===== src/rtl/uart_cmd_arbiter.sv =====
// uart_cmd_arbiter
//   Shares the single command byte sent to uart_top.data_in between three
//   requesters: manual driving (req[0]), barrier place/destroy (req[1]) and
//   auto-navigation (req[2]). Arbitration uses fixed priority (0 > 1 > 2).
//   A granted owner cannot be preempted until it has held the bus for
//   HOLD_CYCLES cycles. A stop byte is sent for GAP_CYCLES cycles between
//   two owners. A barrier grant lasts exactly PULSE_CYCLES cycles, and each
//   req[1] pulse produces only one barrier grant.
//
//   Optional feature macro: ARB_WATCHDOG_EN
//     When defined, a grant is forcibly ended after MAX_GRANT cycles.
//     wd_fault then latches high, and the offending requester is masked
//     until its req drops. When undefined, wd_fault is tied low.
//
// Ports
//   sys_clk   in   1  system clock
//   rst       in   1  asynchronous reset, active-high
//   req       in   3  requests: [0] manual, [1] barrier, [2] auto
//   man_cmd   in   6  {destroy,place,right,left,back,fwd} from manual FSM
//   barr_cmd  in   2  {destroy,place}; low four payload bits forced 0
//   auto_cmd  in   6  same layout as man_cmd
//   grant     out  3  one-hot grant (registered)
//   cmd_out   out  8  {2'b10, payload} to uart_top data_in (registered)
//   busy      out  1  high whenever not idle (registered)
//   wd_fault  out  1  sticky watchdog flag
module uart_cmd_arbiter #(
  parameter int unsigned HOLD_CYCLES  = 10_000_000,
  parameter int unsigned GAP_CYCLES   = 1_000_000,
  parameter int unsigned PULSE_CYCLES = 5_000_000,
  parameter int unsigned MAX_GRANT    = 500_000_000
) (
  input  logic       sys_clk,
  input  logic       rst,
  input  logic [2:0] req,
  input  logic [5:0] man_cmd,
  input  logic [1:0] barr_cmd,
  input  logic [5:0] auto_cmd,
  output logic [2:0] grant,
  output logic [7:0] cmd_out,
  output logic       busy,
  output logic       wd_fault
);

  localparam int unsigned MAX_HG  = (HOLD_CYCLES > GAP_CYCLES) ? HOLD_CYCLES : GAP_CYCLES;
  localparam int unsigned MAX_HGP = (MAX_HG > PULSE_CYCLES) ? MAX_HG : PULSE_CYCLES;
  localparam int unsigned CNT_TOP = (MAX_HGP > MAX_GRANT) ? MAX_HGP : MAX_GRANT;
  localparam int unsigned CW      = $clog2(CNT_TOP + 1);

  localparam logic [CW-1:0] HOLD_LAST  = CW'(HOLD_CYCLES - 1);
  localparam logic [CW-1:0] GAP_LAST   = CW'(GAP_CYCLES - 1);
  localparam logic [CW-1:0] PULSE_LAST = CW'(PULSE_CYCLES - 1);
  localparam logic [CW-1:0] CNT_SAT    = CW'(CNT_TOP);
  localparam logic [7:0]    STOP_BYTE  = 8'h80;

  typedef enum logic [1:0] {
    ST_IDLE = 2'd0,
    ST_OWN  = 2'd1,
    ST_GAP  = 2'd2
  } state_t;

  state_t        state_q, state_d;
  logic [2:0]    grant_q, grant_d;
  logic [7:0]    cmd_q, cmd_d;
  logic          busy_q, busy_d;
  logic [CW-1:0] cnt_q, cnt_d;
  logic          armed_q, armed_d;

  logic [2:0]    eff;
  logic [2:0]    win;
  logic          drop_rel;
  logic          pulse_done;
  logic          preempt;
  logic          leave;
  logic          rearb;

`ifdef ARB_WATCHDOG_EN
  localparam logic [CW-1:0] WD_LAST = CW'(MAX_GRANT - 1);
  logic          wd_q, wd_d;
  logic [2:0]    mask_q, mask_d;
  logic          wd_hit;
`endif

  function automatic logic [2:0] first_set(input logic [2:0] r);
    logic [2:0] g;
    g = 3'b000;
    if (r[0])      g = 3'b001;
    else if (r[1]) g = 3'b010;
    else if (r[2]) g = 3'b100;
    return g;
  endfunction

  function automatic logic [5:0] payload_of(input logic [2:0] g,
                                            input logic [5:0] m,
                                            input logic [1:0] b,
                                            input logic [5:0] a);
    logic [5:0] p;
    p = '0;
    case (g)
      3'b001:  p = m;
      3'b010:  p = {b, 4'b0000};
      3'b100:  p = a;
      default: p = '0;
    endcase
    return p;
  endfunction

  // Effective requests: req[1] needs re-arming after each barrier grant, and
  // a watchdog-released owner stays masked until its req drops.
`ifdef ARB_WATCHDOG_EN
  assign eff = req & {1'b1, armed_q, 1'b1} & ~mask_q;
  assign wd_hit = (state_q == ST_OWN) && (cnt_q == WD_LAST);
`else
  assign eff = req & {1'b1, armed_q, 1'b1};
`endif

  assign win = first_set(eff);

  // The barrier grant has a fixed length, so only manual and auto owners
  // release the bus early when their req drops.
  assign drop_rel   = |(grant_q & ~req & 3'b101);
  assign pulse_done = grant_q[1] && (cnt_q == PULSE_LAST);
  // For a one-hot grant, grant-1 selects exactly the higher-priority bits.
  assign preempt    = |(eff & (grant_q - 3'd1)) && (cnt_q >= HOLD_LAST);

  always_comb begin
    state_d = state_q;
    grant_d = grant_q;
    cmd_d   = cmd_q;
    cnt_d   = cnt_q;
    armed_d = armed_q | ~req[1];
    rearb   = 1'b0;
    leave   = 1'b0;
`ifdef ARB_WATCHDOG_EN
    wd_d    = wd_q;
    mask_d  = mask_q & req;
`endif

    case (state_q)
      ST_IDLE: rearb = 1'b1;

      ST_OWN: begin
        leave = drop_rel | pulse_done | preempt;
`ifdef ARB_WATCHDOG_EN
        if (wd_hit) begin
          leave  = 1'b1;
          wd_d   = 1'b1;
          mask_d = mask_d | grant_q;
        end
`endif
        if (leave) begin
          state_d = ST_GAP;
          grant_d = '0;
          cmd_d   = STOP_BYTE;
          cnt_d   = '0;
        end else begin
          cmd_d = {2'b10, payload_of(grant_q, man_cmd, barr_cmd, auto_cmd)};
          cnt_d = (cnt_q == CNT_SAT) ? cnt_q : cnt_q + 1'b1;
        end
      end

      ST_GAP: begin
        if (cnt_q == GAP_LAST) rearb = 1'b1;
        else                   cnt_d = cnt_q + 1'b1;
      end

      default: begin
        state_d = ST_IDLE;
        grant_d = '0;
        cmd_d   = STOP_BYTE;
        cnt_d   = '0;
      end
    endcase

    // Arbitration is shared by IDLE and the last GAP cycle, so a gap flows
    // straight into the next owner without an intermediate idle cycle.
    if (rearb) begin
      cnt_d = '0;
      if (|win) begin
        state_d = ST_OWN;
        grant_d = win;
        cmd_d   = {2'b10, payload_of(win, man_cmd, barr_cmd, auto_cmd)};
        if (win[1]) armed_d = 1'b0;
      end else begin
        state_d = ST_IDLE;
        grant_d = '0;
        cmd_d   = STOP_BYTE;
      end
    end

    busy_d = (state_d != ST_IDLE);
  end

  always_ff @(posedge sys_clk or posedge rst) begin
    if (rst) begin
      state_q <= ST_IDLE;
      grant_q <= '0;
      cmd_q   <= STOP_BYTE;
      busy_q  <= 1'b0;
      cnt_q   <= '0;
      armed_q <= 1'b1;
    end else begin
      state_q <= state_d;
      grant_q <= grant_d;
      cmd_q   <= cmd_d;
      busy_q  <= busy_d;
      cnt_q   <= cnt_d;
      armed_q <= armed_d;
    end
  end

`ifdef ARB_WATCHDOG_EN
  always_ff @(posedge sys_clk or posedge rst) begin
    if (rst) begin
      wd_q   <= 1'b0;
      mask_q <= '0;
    end else begin
      wd_q   <= wd_d;
      mask_q <= mask_d;
    end
  end

  assign wd_fault = wd_q;
`else
  assign wd_fault = 1'b0;
`endif

  assign grant   = grant_q;
  assign cmd_out = cmd_q;
  assign busy    = busy_q;

endmodule


===== config.mk =====
export PLATFORM = ihp-sg13g2
export DESIGN_NAME = uart_cmd_arbiter
export DESIGN_NICKNAME = d
export VERILOG_FILES = /design/src/rtl/uart_cmd_arbiter.sv
export SDC_FILE = /design/constraint.sdc
export NUM_CORES = 1
export LEC_CHECK = 0
export ABC_CLOCK_PERIOD_IN_PS = 1900
export BUFFER_PORTS_ARGS = -buffer_cell sg13g2_buf_2
export CAP_MARGIN = 20
export CORE_MARGIN = 20
export CORE_UTILIZATION = 35
export DETAILED_ROUTE_END_ITERATION = 8
export PLACE_DENSITY = 0.55
export REMOVE_ABC_BUFFERS = 1
export SETUP_SLACK_MARGIN = 0.1
export SYNTH_ARGS = -nofsm -noshare
export SYNTH_HDL_FRONTEND = slang
export SYNTH_SLANG_ARGS = --single-unit

===== constraint.sdc =====
create_clock -name sys_clk -period 1.9 [get_ports sys_clk]
set_clock_uncertainty 0.15 [all_clocks]
set_input_delay 0.19 -clock sys_clk [delete_from_list [all_inputs] [get_ports sys_clk]]
set_output_delay 0.19 -clock sys_clk [all_outputs]
set_load 0.1 [all_outputs]

==> qor.txt, run 1 <==
============================================================================================
Tap cells .....................................................................            0
Prevailing post-synth register cell ........................................... sg13g2_dfrbpq_1
Clock slew at reported path FFs ...............................................        50 ps
Max_slew headroom .............................................................        86.1%
Pin slew with the least headroom to its limit .................................       348 ps
Initial DRT Pass Iterations ...................................................            4
Area added between synthesis and finish .......................................        13.1%
Number of rows created at floorplan ...........................................           29
Total Routing Usage GR ........................................................        5.23%
Count of port buffers added during placement ..................................           28
Startpoint-to-endpoint class of the critical path .............................      reg2reg
ANT cells .....................................................................            0
TritonCTS clock tree ..........................................................        built
Initial core utilization ......................................................        37.0%
Highest fanout seen on the critical path ......................................            8
Detailed placer's ending HPWL .................................................      7120 um
Placeable core region .........................................................   0.0126 mm2
Largest family of logic cells by synthesized area ............................. simple AND/OR/NAND/NOR gates
Max_cap viols .................................................................            0
Required time of the worst setup path .........................................      1870 ps
Sink Count ....................................................................           42
Share of the synthesized netlist area taken by xor and xnor gates .............        9.02%
Total clock buffers created by CTS ............................................            9
Share of the clock period used by the worst path after layout .................        88.1%
Leak Pwr ......................................................................       470 nW
Vias per cell .................................................................         6.07
Grt Metal3 use ................................................................        8.95%
Final critical delay including setup and external delays ......................      1670 ps
Total number of yosys warnings ................................................            1
Number of max-fanout violations in the final report ...........................            0
Metal2 global-route usage .....................................................        12.3%
Reg2Reg Depth .................................................................            8
Number of storage elements in the synthesis netlist ...........................           42
Arr. time, crit path ..........................................................      1650 ps
Worst-Skew Late Latency .......................................................       240 ps
Number of design rule violations left after detail routing ....................            0
Horizontal extent of the die ..................................................       155 um
Global-route wire length before repair ........................................    14,100 um
Number of H-tree branching levels .............................................            3
Global-route congestion overflow total ........................................            0
Detailed-route wire length ....................................................      9030 um
Master cell of the clock root buffer .......................................... sg13g2_buf_4
Complex-gate fraction of the synthesized area .................................        11.8%
Syn_area_per_cell .............................................................     15.2 um2
Final number of max-transition violations .....................................            0
Tightest Hold Check Type ......................................................       in2reg
Metal4 track demand over resource .............................................      0.0574%
Mapped Area ...................................................................  0.00467 mm2
Final weighted congestion of routability-driven global placement ..............        0.466
Number of antenna-violating nets in the routed design .........................            0
Routed vias ...................................................................        2,281
Share of final-layout standard cells stronger than drive strength 1 ...........        13.3%
Setup TNS after final layout ..................................................         0 ps
Total die area ................................................................   0.0242 mm2
Most common library cell in the layout ignoring fill and taps ................. sg13g2_dfrbpq_1
Boundary Pins .................................................................           32
Flop-to-flop setup slack ......................................................       230 ps
Status ........................................................................ complete, no violations
Final Hold Viols ..............................................................            0
Smallest hold slack ...........................................................      53.4 ps
Most Used Layer, Global Route .................................................       Metal2
Initial drt markers ...........................................................          105
Commonest cells after routing, fill and taps aside ............................ sg13g2_dfrbpq_1, sg13g2_nor2_1, sg13g2_buf_2, sg13g2_buf_1, sg13g2_inv_1
Total placed instance area ....................................................  0.00504 mm2
Highest attainable clock frequency ............................................    0.597 GHz
Endpoint kind of the worst setup timing path ..................................         flop
Launching element type of the critical path ...................................         flop
Power per Cell Area ...........................................................   519 mW/mm2
Layout Nets ...................................................................          391
Worst-case clock buffer depth .................................................            2
Maximum number of pins on one net before global-route repair ..................            9
Hold depth ....................................................................            3
Count of fill cells added during filler insertion .............................          830
Initial antenna violation count ...............................................            0
Post-synthesis sequential area ratio ..........................................        44.1%
Final count of negative-setup-slack endpoints .................................            0
Post-Synthesis Cells ..........................................................          308
Distinct cells, synth .........................................................           31
Vias in the first global route ................................................        2,384
Area of all placed cells without fillers ......................................  0.00528 mm2
Basic-gate share of the synthesized area counting and, or, nand and nor cells .        29.6%
Die H .........................................................................       155 um
RSZ-0062 raised after global routing ..........................................         true
Multiplexer fraction of the synthesized cell area .............................           0%
Average routed wire per standard cell .........................................      24.0 um
Max VDD drop ..................................................................      6.25 mV
============================================================================================
## area by class of cell
cell class | instances | area (um2) | area share (%)
Multi-Input combinational cell | 229 | 2360 | 44.8
Clock buffer | 9 | 131 | 2.48
Timing Repair Buffer | 66 | 559 | 10.6
Inverter | 21 | 114 | 2.17
Sequential cell | 42 | 2060 | 39.0
Clock inverter | 6 | 32.7 | 0.619
Tie cell | 3 | 21.8 | 0.413
## cells in the mapped netlist, types with 2 or more instances
cell,n,area [um2]
sg13g2_dfrbpq_1,42,2060
sg13g2_nor2_1,40,290
sg13g2_a22oi_1,21,228
sg13g2_inv_1,21,114
sg13g2_nand2_1,21,152
sg13g2_o21ai_1,17,154
sg13g2_xor2_1,17,247
sg13g2_nand3_1,12,109
sg13g2_xnor2_1,12,174
sg13g2_and2_1,10,90.7
sg13g2_nor2b_1,10,90.7
sg13g2_nand4_1,9,98.0
sg13g2_and3_1,8,102
sg13g2_buf_1,8,58.1
sg13g2_nor3_1,8,72.6
sg13g2_a21o_1,7,88.9
sg13g2_nand2b_1,7,63.5
sg13g2_or3_1,7,88.9
sg13g2_a21oi_1,4,36.3
sg13g2_and4_1,4,58.1
sg13g2_nor4_1,4,43.5
sg13g2_buf_2,3,27.2
sg13g2_buf_4,3,43.5
sg13g2_nor4_2,3,65.3
sg13g2_a21oi_2,2,29.0
sg13g2_nand3b_1,2,25.4
sg13g2_or2_1,2,18.1
## timing repair
item                                   in CTS  in global routing
endpoints found under the hold margin       2                  0
setup endpoints to repair                   3                 18
hold buffers                                2                  0
setup buffers                               2                  1
resized for setup                           0                  3
pin swaps                                   1                  1
## layer usage
layer   wire (um)  share of wire, %
Metal3       4280                47
Metal2       4470                50
Metal5          0                 0
Metal4        282               3.1
## where the power goes
group / internal [W] / switching (W) / total, W
combinational: 0.000276 / 0.000637 / 0.000913
sequential: 0.00136 / 0.0000596 / 0.00142
clock: 0.000184 / 0.000219 / 0.000403
## kinds of logic after synthesis
logic type / Yosys count
AND/OR/NAND/NOR: 148
AO/OA/AOI/OAI: 52
flip-flops: 42
buffers and inverters: 35
XOR/XNOR: 29
other: 2
## per-stage QoR
stage                     setup slack [ps]  instances  power, W  util (%)
after floorplan                        160        295   0.00208         -
after global placement                 226        354   0.00234      39.8
after detailed placement               113        356   0.00235      39.9
after CTS                              134        375   0.00276      41.6
after global routing                  81.4        376   0.00288      41.8
final                                  226        376   0.00274      41.8
## registers in the layout, indices dropped and copies added, names as in the netlist
register and cells:
grant 3, cnt_q 29, cmd_out 6, armed_q 1, state_q 2, busy 1
## path summary, 6_finish.rpt
kind                                 startpoint                      to
max                        cnt_q[1]$_DFFE_PP0P_    cnt_q[8]$_DFFE_PP0P_
min                                      req[2]    state_q[0]$_DFF_PP0_
max reg2reg                cnt_q[1]$_DFFE_PP0P_    cnt_q[8]$_DFFE_PP0P_
min reg2reg                   armed_q$_DFF_PP1_       armed_q$_DFF_PP1_
max in group asynchronous                   rst    cnt_q[6]$_DFFE_PP0P_
min in group asynchronous                   rst  cmd_out[5]$_DFFE_PP0P_
## worst max-delay path, cell delays in order, from the launching register on
cell and delay (ps):
sg13g2_dfrbpq_1 230, sg13g2_nand4_1 210, sg13g2_nor4_2 210, sg13g2_nand4_1 170
sg13g2_and2_1 160, sg13g2_a21oi_2 140, sg13g2_buf_2 120, sg13g2_buf_2 120
sg13g2_nor2_1 50
(Power assumes the default switching activity.)
==> run 2: changes to the inputs <==
--- a/config.mk
+++ b/config.mk
@@ -8,12 +8,14 @@
 export ABC_CLOCK_PERIOD_IN_PS = 1900
 export BUFFER_PORTS_ARGS = -buffer_cell sg13g2_buf_2
 export CAP_MARGIN = 20
+export CORE_ASPECT_RATIO = 0.5
 export CORE_MARGIN = 20
 export CORE_UTILIZATION = 35
 export DETAILED_ROUTE_END_ITERATION = 8
 export PLACE_DENSITY = 0.55
 export REMOVE_ABC_BUFFERS = 1
 export SETUP_SLACK_MARGIN = 0.1
+export SLEW_MARGIN = 30
 export SYNTH_ARGS = -nofsm -noshare
 export SYNTH_HDL_FRONTEND = slang
 export SYNTH_SLANG_ARGS = --single-unit
==> run 2 against run 1 <==
Effect of this change:
- count of clock-buffer cells in the layout unchanged
- clock power up 46%
- combinational power about the same
- hold slack worse by 25 ps
- power up 7.5%
- sequential power about the same
- first-iteration DRC count unchanged
==> qor.txt, run 2 (same netlist as run 1, synthesis figures left out) <==
==================================================================================
Status .............................................................. complete, no violations
Most common library cell in the layout ignoring fill and taps ....... sg13g2_dfrbpq_1
Detailed-route wire length ..........................................      9250 um   +2.4%
Final critical delay including setup and external delays ............      1690 ps   +12.6 ps
Pin slew with the least headroom to its limit .......................       347 ps   -0.445 ps
Global-route wire length before repair ..............................    14,700 um   +4.1%
Horizontal extent of the die ........................................       203 um   +31%
Vias per cell .......................................................         6.32   +4.3%
Area added between synthesis and finish .............................        14.0%
Initial drt markers .................................................          105   unchanged
Highest fanout seen on the critical path ............................            8   unchanged
Max_cap viols .......................................................            0   unchanged
Setup TNS after final layout ........................................         0 ps   unchanged
Power per Cell Area .................................................   554 mW/mm2   +6.7%
Tap cells ...........................................................            0   unchanged
Smallest hold slack .................................................      27.9 ps   -25.4 ps
Initial core utilization ............................................        37.9%   +0.98 points
Tightest Hold Check Type ............................................       in2reg
Initial antenna violation count .....................................            0   unchanged
Vias in the first global route ......................................        2,409   +1.0%
Endpoint kind of the worst setup timing path ........................         flop
Post-Place Worst Slack ..............................................      86.3 ps   -26.4 ps
RSZ-0062 raised after global routing ................................         true
Worst setup slack after layout ......................................       213 ps   -12.6 ps
Max VDD drop ........................................................      3.34 mV   -47%
Worst-case clock buffer depth .......................................            2   unchanged
Count of port buffers added during placement ........................           28   unchanged
Max_slew headroom ...................................................        86.1%   about the same
Instance count after placement with tap cells included ..............          348   -2.2%
Number of design rule violations left after detail routing ..........            0   unchanged
Number of rows created at floorplan .................................           20   -31%
Number of antenna-violating nets in the routed design ...............            0   unchanged
Clock slew at reported path FFs .....................................        30 ps   -20 ps
Highest attainable clock frequency ..................................    0.593 GHz   -0.75%
Sink Count ..........................................................           42   unchanged
Arr. time, crit path ................................................      1580 ps   -70 ps
Launching element type of the critical path .........................         flop
Total Routing Usage GR ..............................................        5.15%   -0.085 points
ANT cells ...........................................................            0   unchanged
Required time of the worst setup path ...............................      1800 ps   -70 ps
Final number of max-transition violations ...........................            0   unchanged
Final Hold Viols ....................................................            0   unchanged
Final weighted congestion of routability-driven global placement ....        0.500   +7.4%
Share of final-layout standard cells stronger than drive strength 1 .        13.9%   +0.64 points
Number of buffers added to fix hold violations after cts ............            0   -2
Master cell of the clock root buffer ................................ sg13g2_buf_8
Number of standard cells in the final layout excluding fillers ......          373   -0.80%
Global-route congestion overflow total ..............................            0   unchanged
Routed vias .........................................................        2,359   +3.4%
Largest register FFs ................................................           29   unchanged
Share of the clock period used by the worst path after layout .......        88.8%   +0.66 points
Number of H-tree branching levels ...................................            3   unchanged
Average routed wire per standard cell ...............................      24.8 um   +3.3%
Leak Pwr ............................................................       453 nW   -3.7%
Placeable core region ...............................................   0.0123 mm2   -2.6%
Commonest cells after routing, fill and taps aside .................. sg13g2_dfrbpq_1, sg13g2_nor2_1, sg13g2_buf_2, sg13g2_inv_1, sg13g2_buf_1
Startpoint-to-endpoint class of the critical path ...................      reg2reg
Initial DRT Pass Iterations .........................................            4   unchanged
Worst-Skew Late Latency .............................................       170 ps   -70 ps
Register with the most flip-flops ...................................        cnt_q
Maximum number of pins on one net before global-route repair ........            9   unchanged
Layout Nets .........................................................          388   -0.77%
Total die area ......................................................   0.0247 mm2   +2.3%
TritonCTS clock tree ................................................        built
Total clock buffers created by CTS ..................................            9   unchanged
Number of max-fanout violations in the final report .................            0   unchanged
Boundary Pins .......................................................           32   unchanged
Die H ...............................................................       122 um   -22%
Detailed placer's ending HPWL .......................................      7340 um   +3.2%
Final count of negative-setup-slack endpoints .......................            0   unchanged
==================================================================================
==> run 2: path summary, 6_finish.rpt <==
path	to	cells after the start	slack [ps]	startpoint
worst min-delay path	armed_q$_DFF_PP1_	2	30	req[1]
worst max-delay path	cnt_q[0]$_DFFE_PP0P_	7	210	cnt_q[0]$_DFFE_PP0P_
max in group asynchronous	cnt_q[25]$_DFFE_PP0P_	4	940	rst
min in group asynchronous	grant[2]$_DFFE_PP0P_	2	270	rst
worst min register to register	cmd_out[3]$_DFFE_PP0P_	2	140	cmd_out[3]$_DFFE_PP0P_
worst max register to register	cnt_q[0]$_DFFE_PP0P_	7	210	cnt_q[0]$_DFFE_PP0P_
==> run 2: cell type report <==
cell class | instances | area [um2]
fill | 787 | 6980
multi-input combinational | 229 | 2350
sequential | 42 | 2060
timing repair buffer | 63 | 530
clock buffer | 9 | 212
inverter | 21 | 114
clock inverter | 6 | 32.7
tie | 3 | 21.8
==> run 2: timing repair <==
action	in CTS	in global routing
resized for setup	0	4
pin swaps	1	5
setup endpoints to repair	1	30
hold endpoints to repair	0	0
cloned	0	0
setup buffers	1	9
==> run 2: report_power, final <==
part           switching, W  internal, W
Combinational      0.000633     0.000278
Sequential        0.0000782      0.00137
Clock              0.000230     0.000357
Total              0.000941      0.00201
==> run 2: metal layers <==
metal / vias up / global-route usage, % / wire length (um) / part of all wire [%]
Metal3: 53 / 8.83 / 4510 / 49
Metal2: 1098 / 12.1 / 4480 / 48
Metal5: - / 0 / 0 / 0
Metal4: 0 / 0.0941 / 260 / 2.8
Metal1: 1208 / - / - / -
==> run 2: worst max-delay path, cell delays in order (launching register included) <==
cell             delay [ps]
sg13g2_dfrbpq_1         240
sg13g2_nand4_1          220
sg13g2_nor4_2           210
sg13g2_nand4_1          180
sg13g2_and2_1           170
sg13g2_a21oi_2          160
sg13g2_buf_2            170
sg13g2_nor3_1            60
==> run 2: through the flow <==
stage / total power, W / cell area (um2) / util [%]
final: 0.00295 / 5320 / 43.2
after global routing: 0.00308 / 5320 / 43.2
after CTS: 0.00293 / 5240 / 42.6
after detailed placement: 0.00234 / 4990 / 40.5
after global placement: 0.00232 / 4990 / 40.5
after floorplan: 0.00208 / 4550 / -
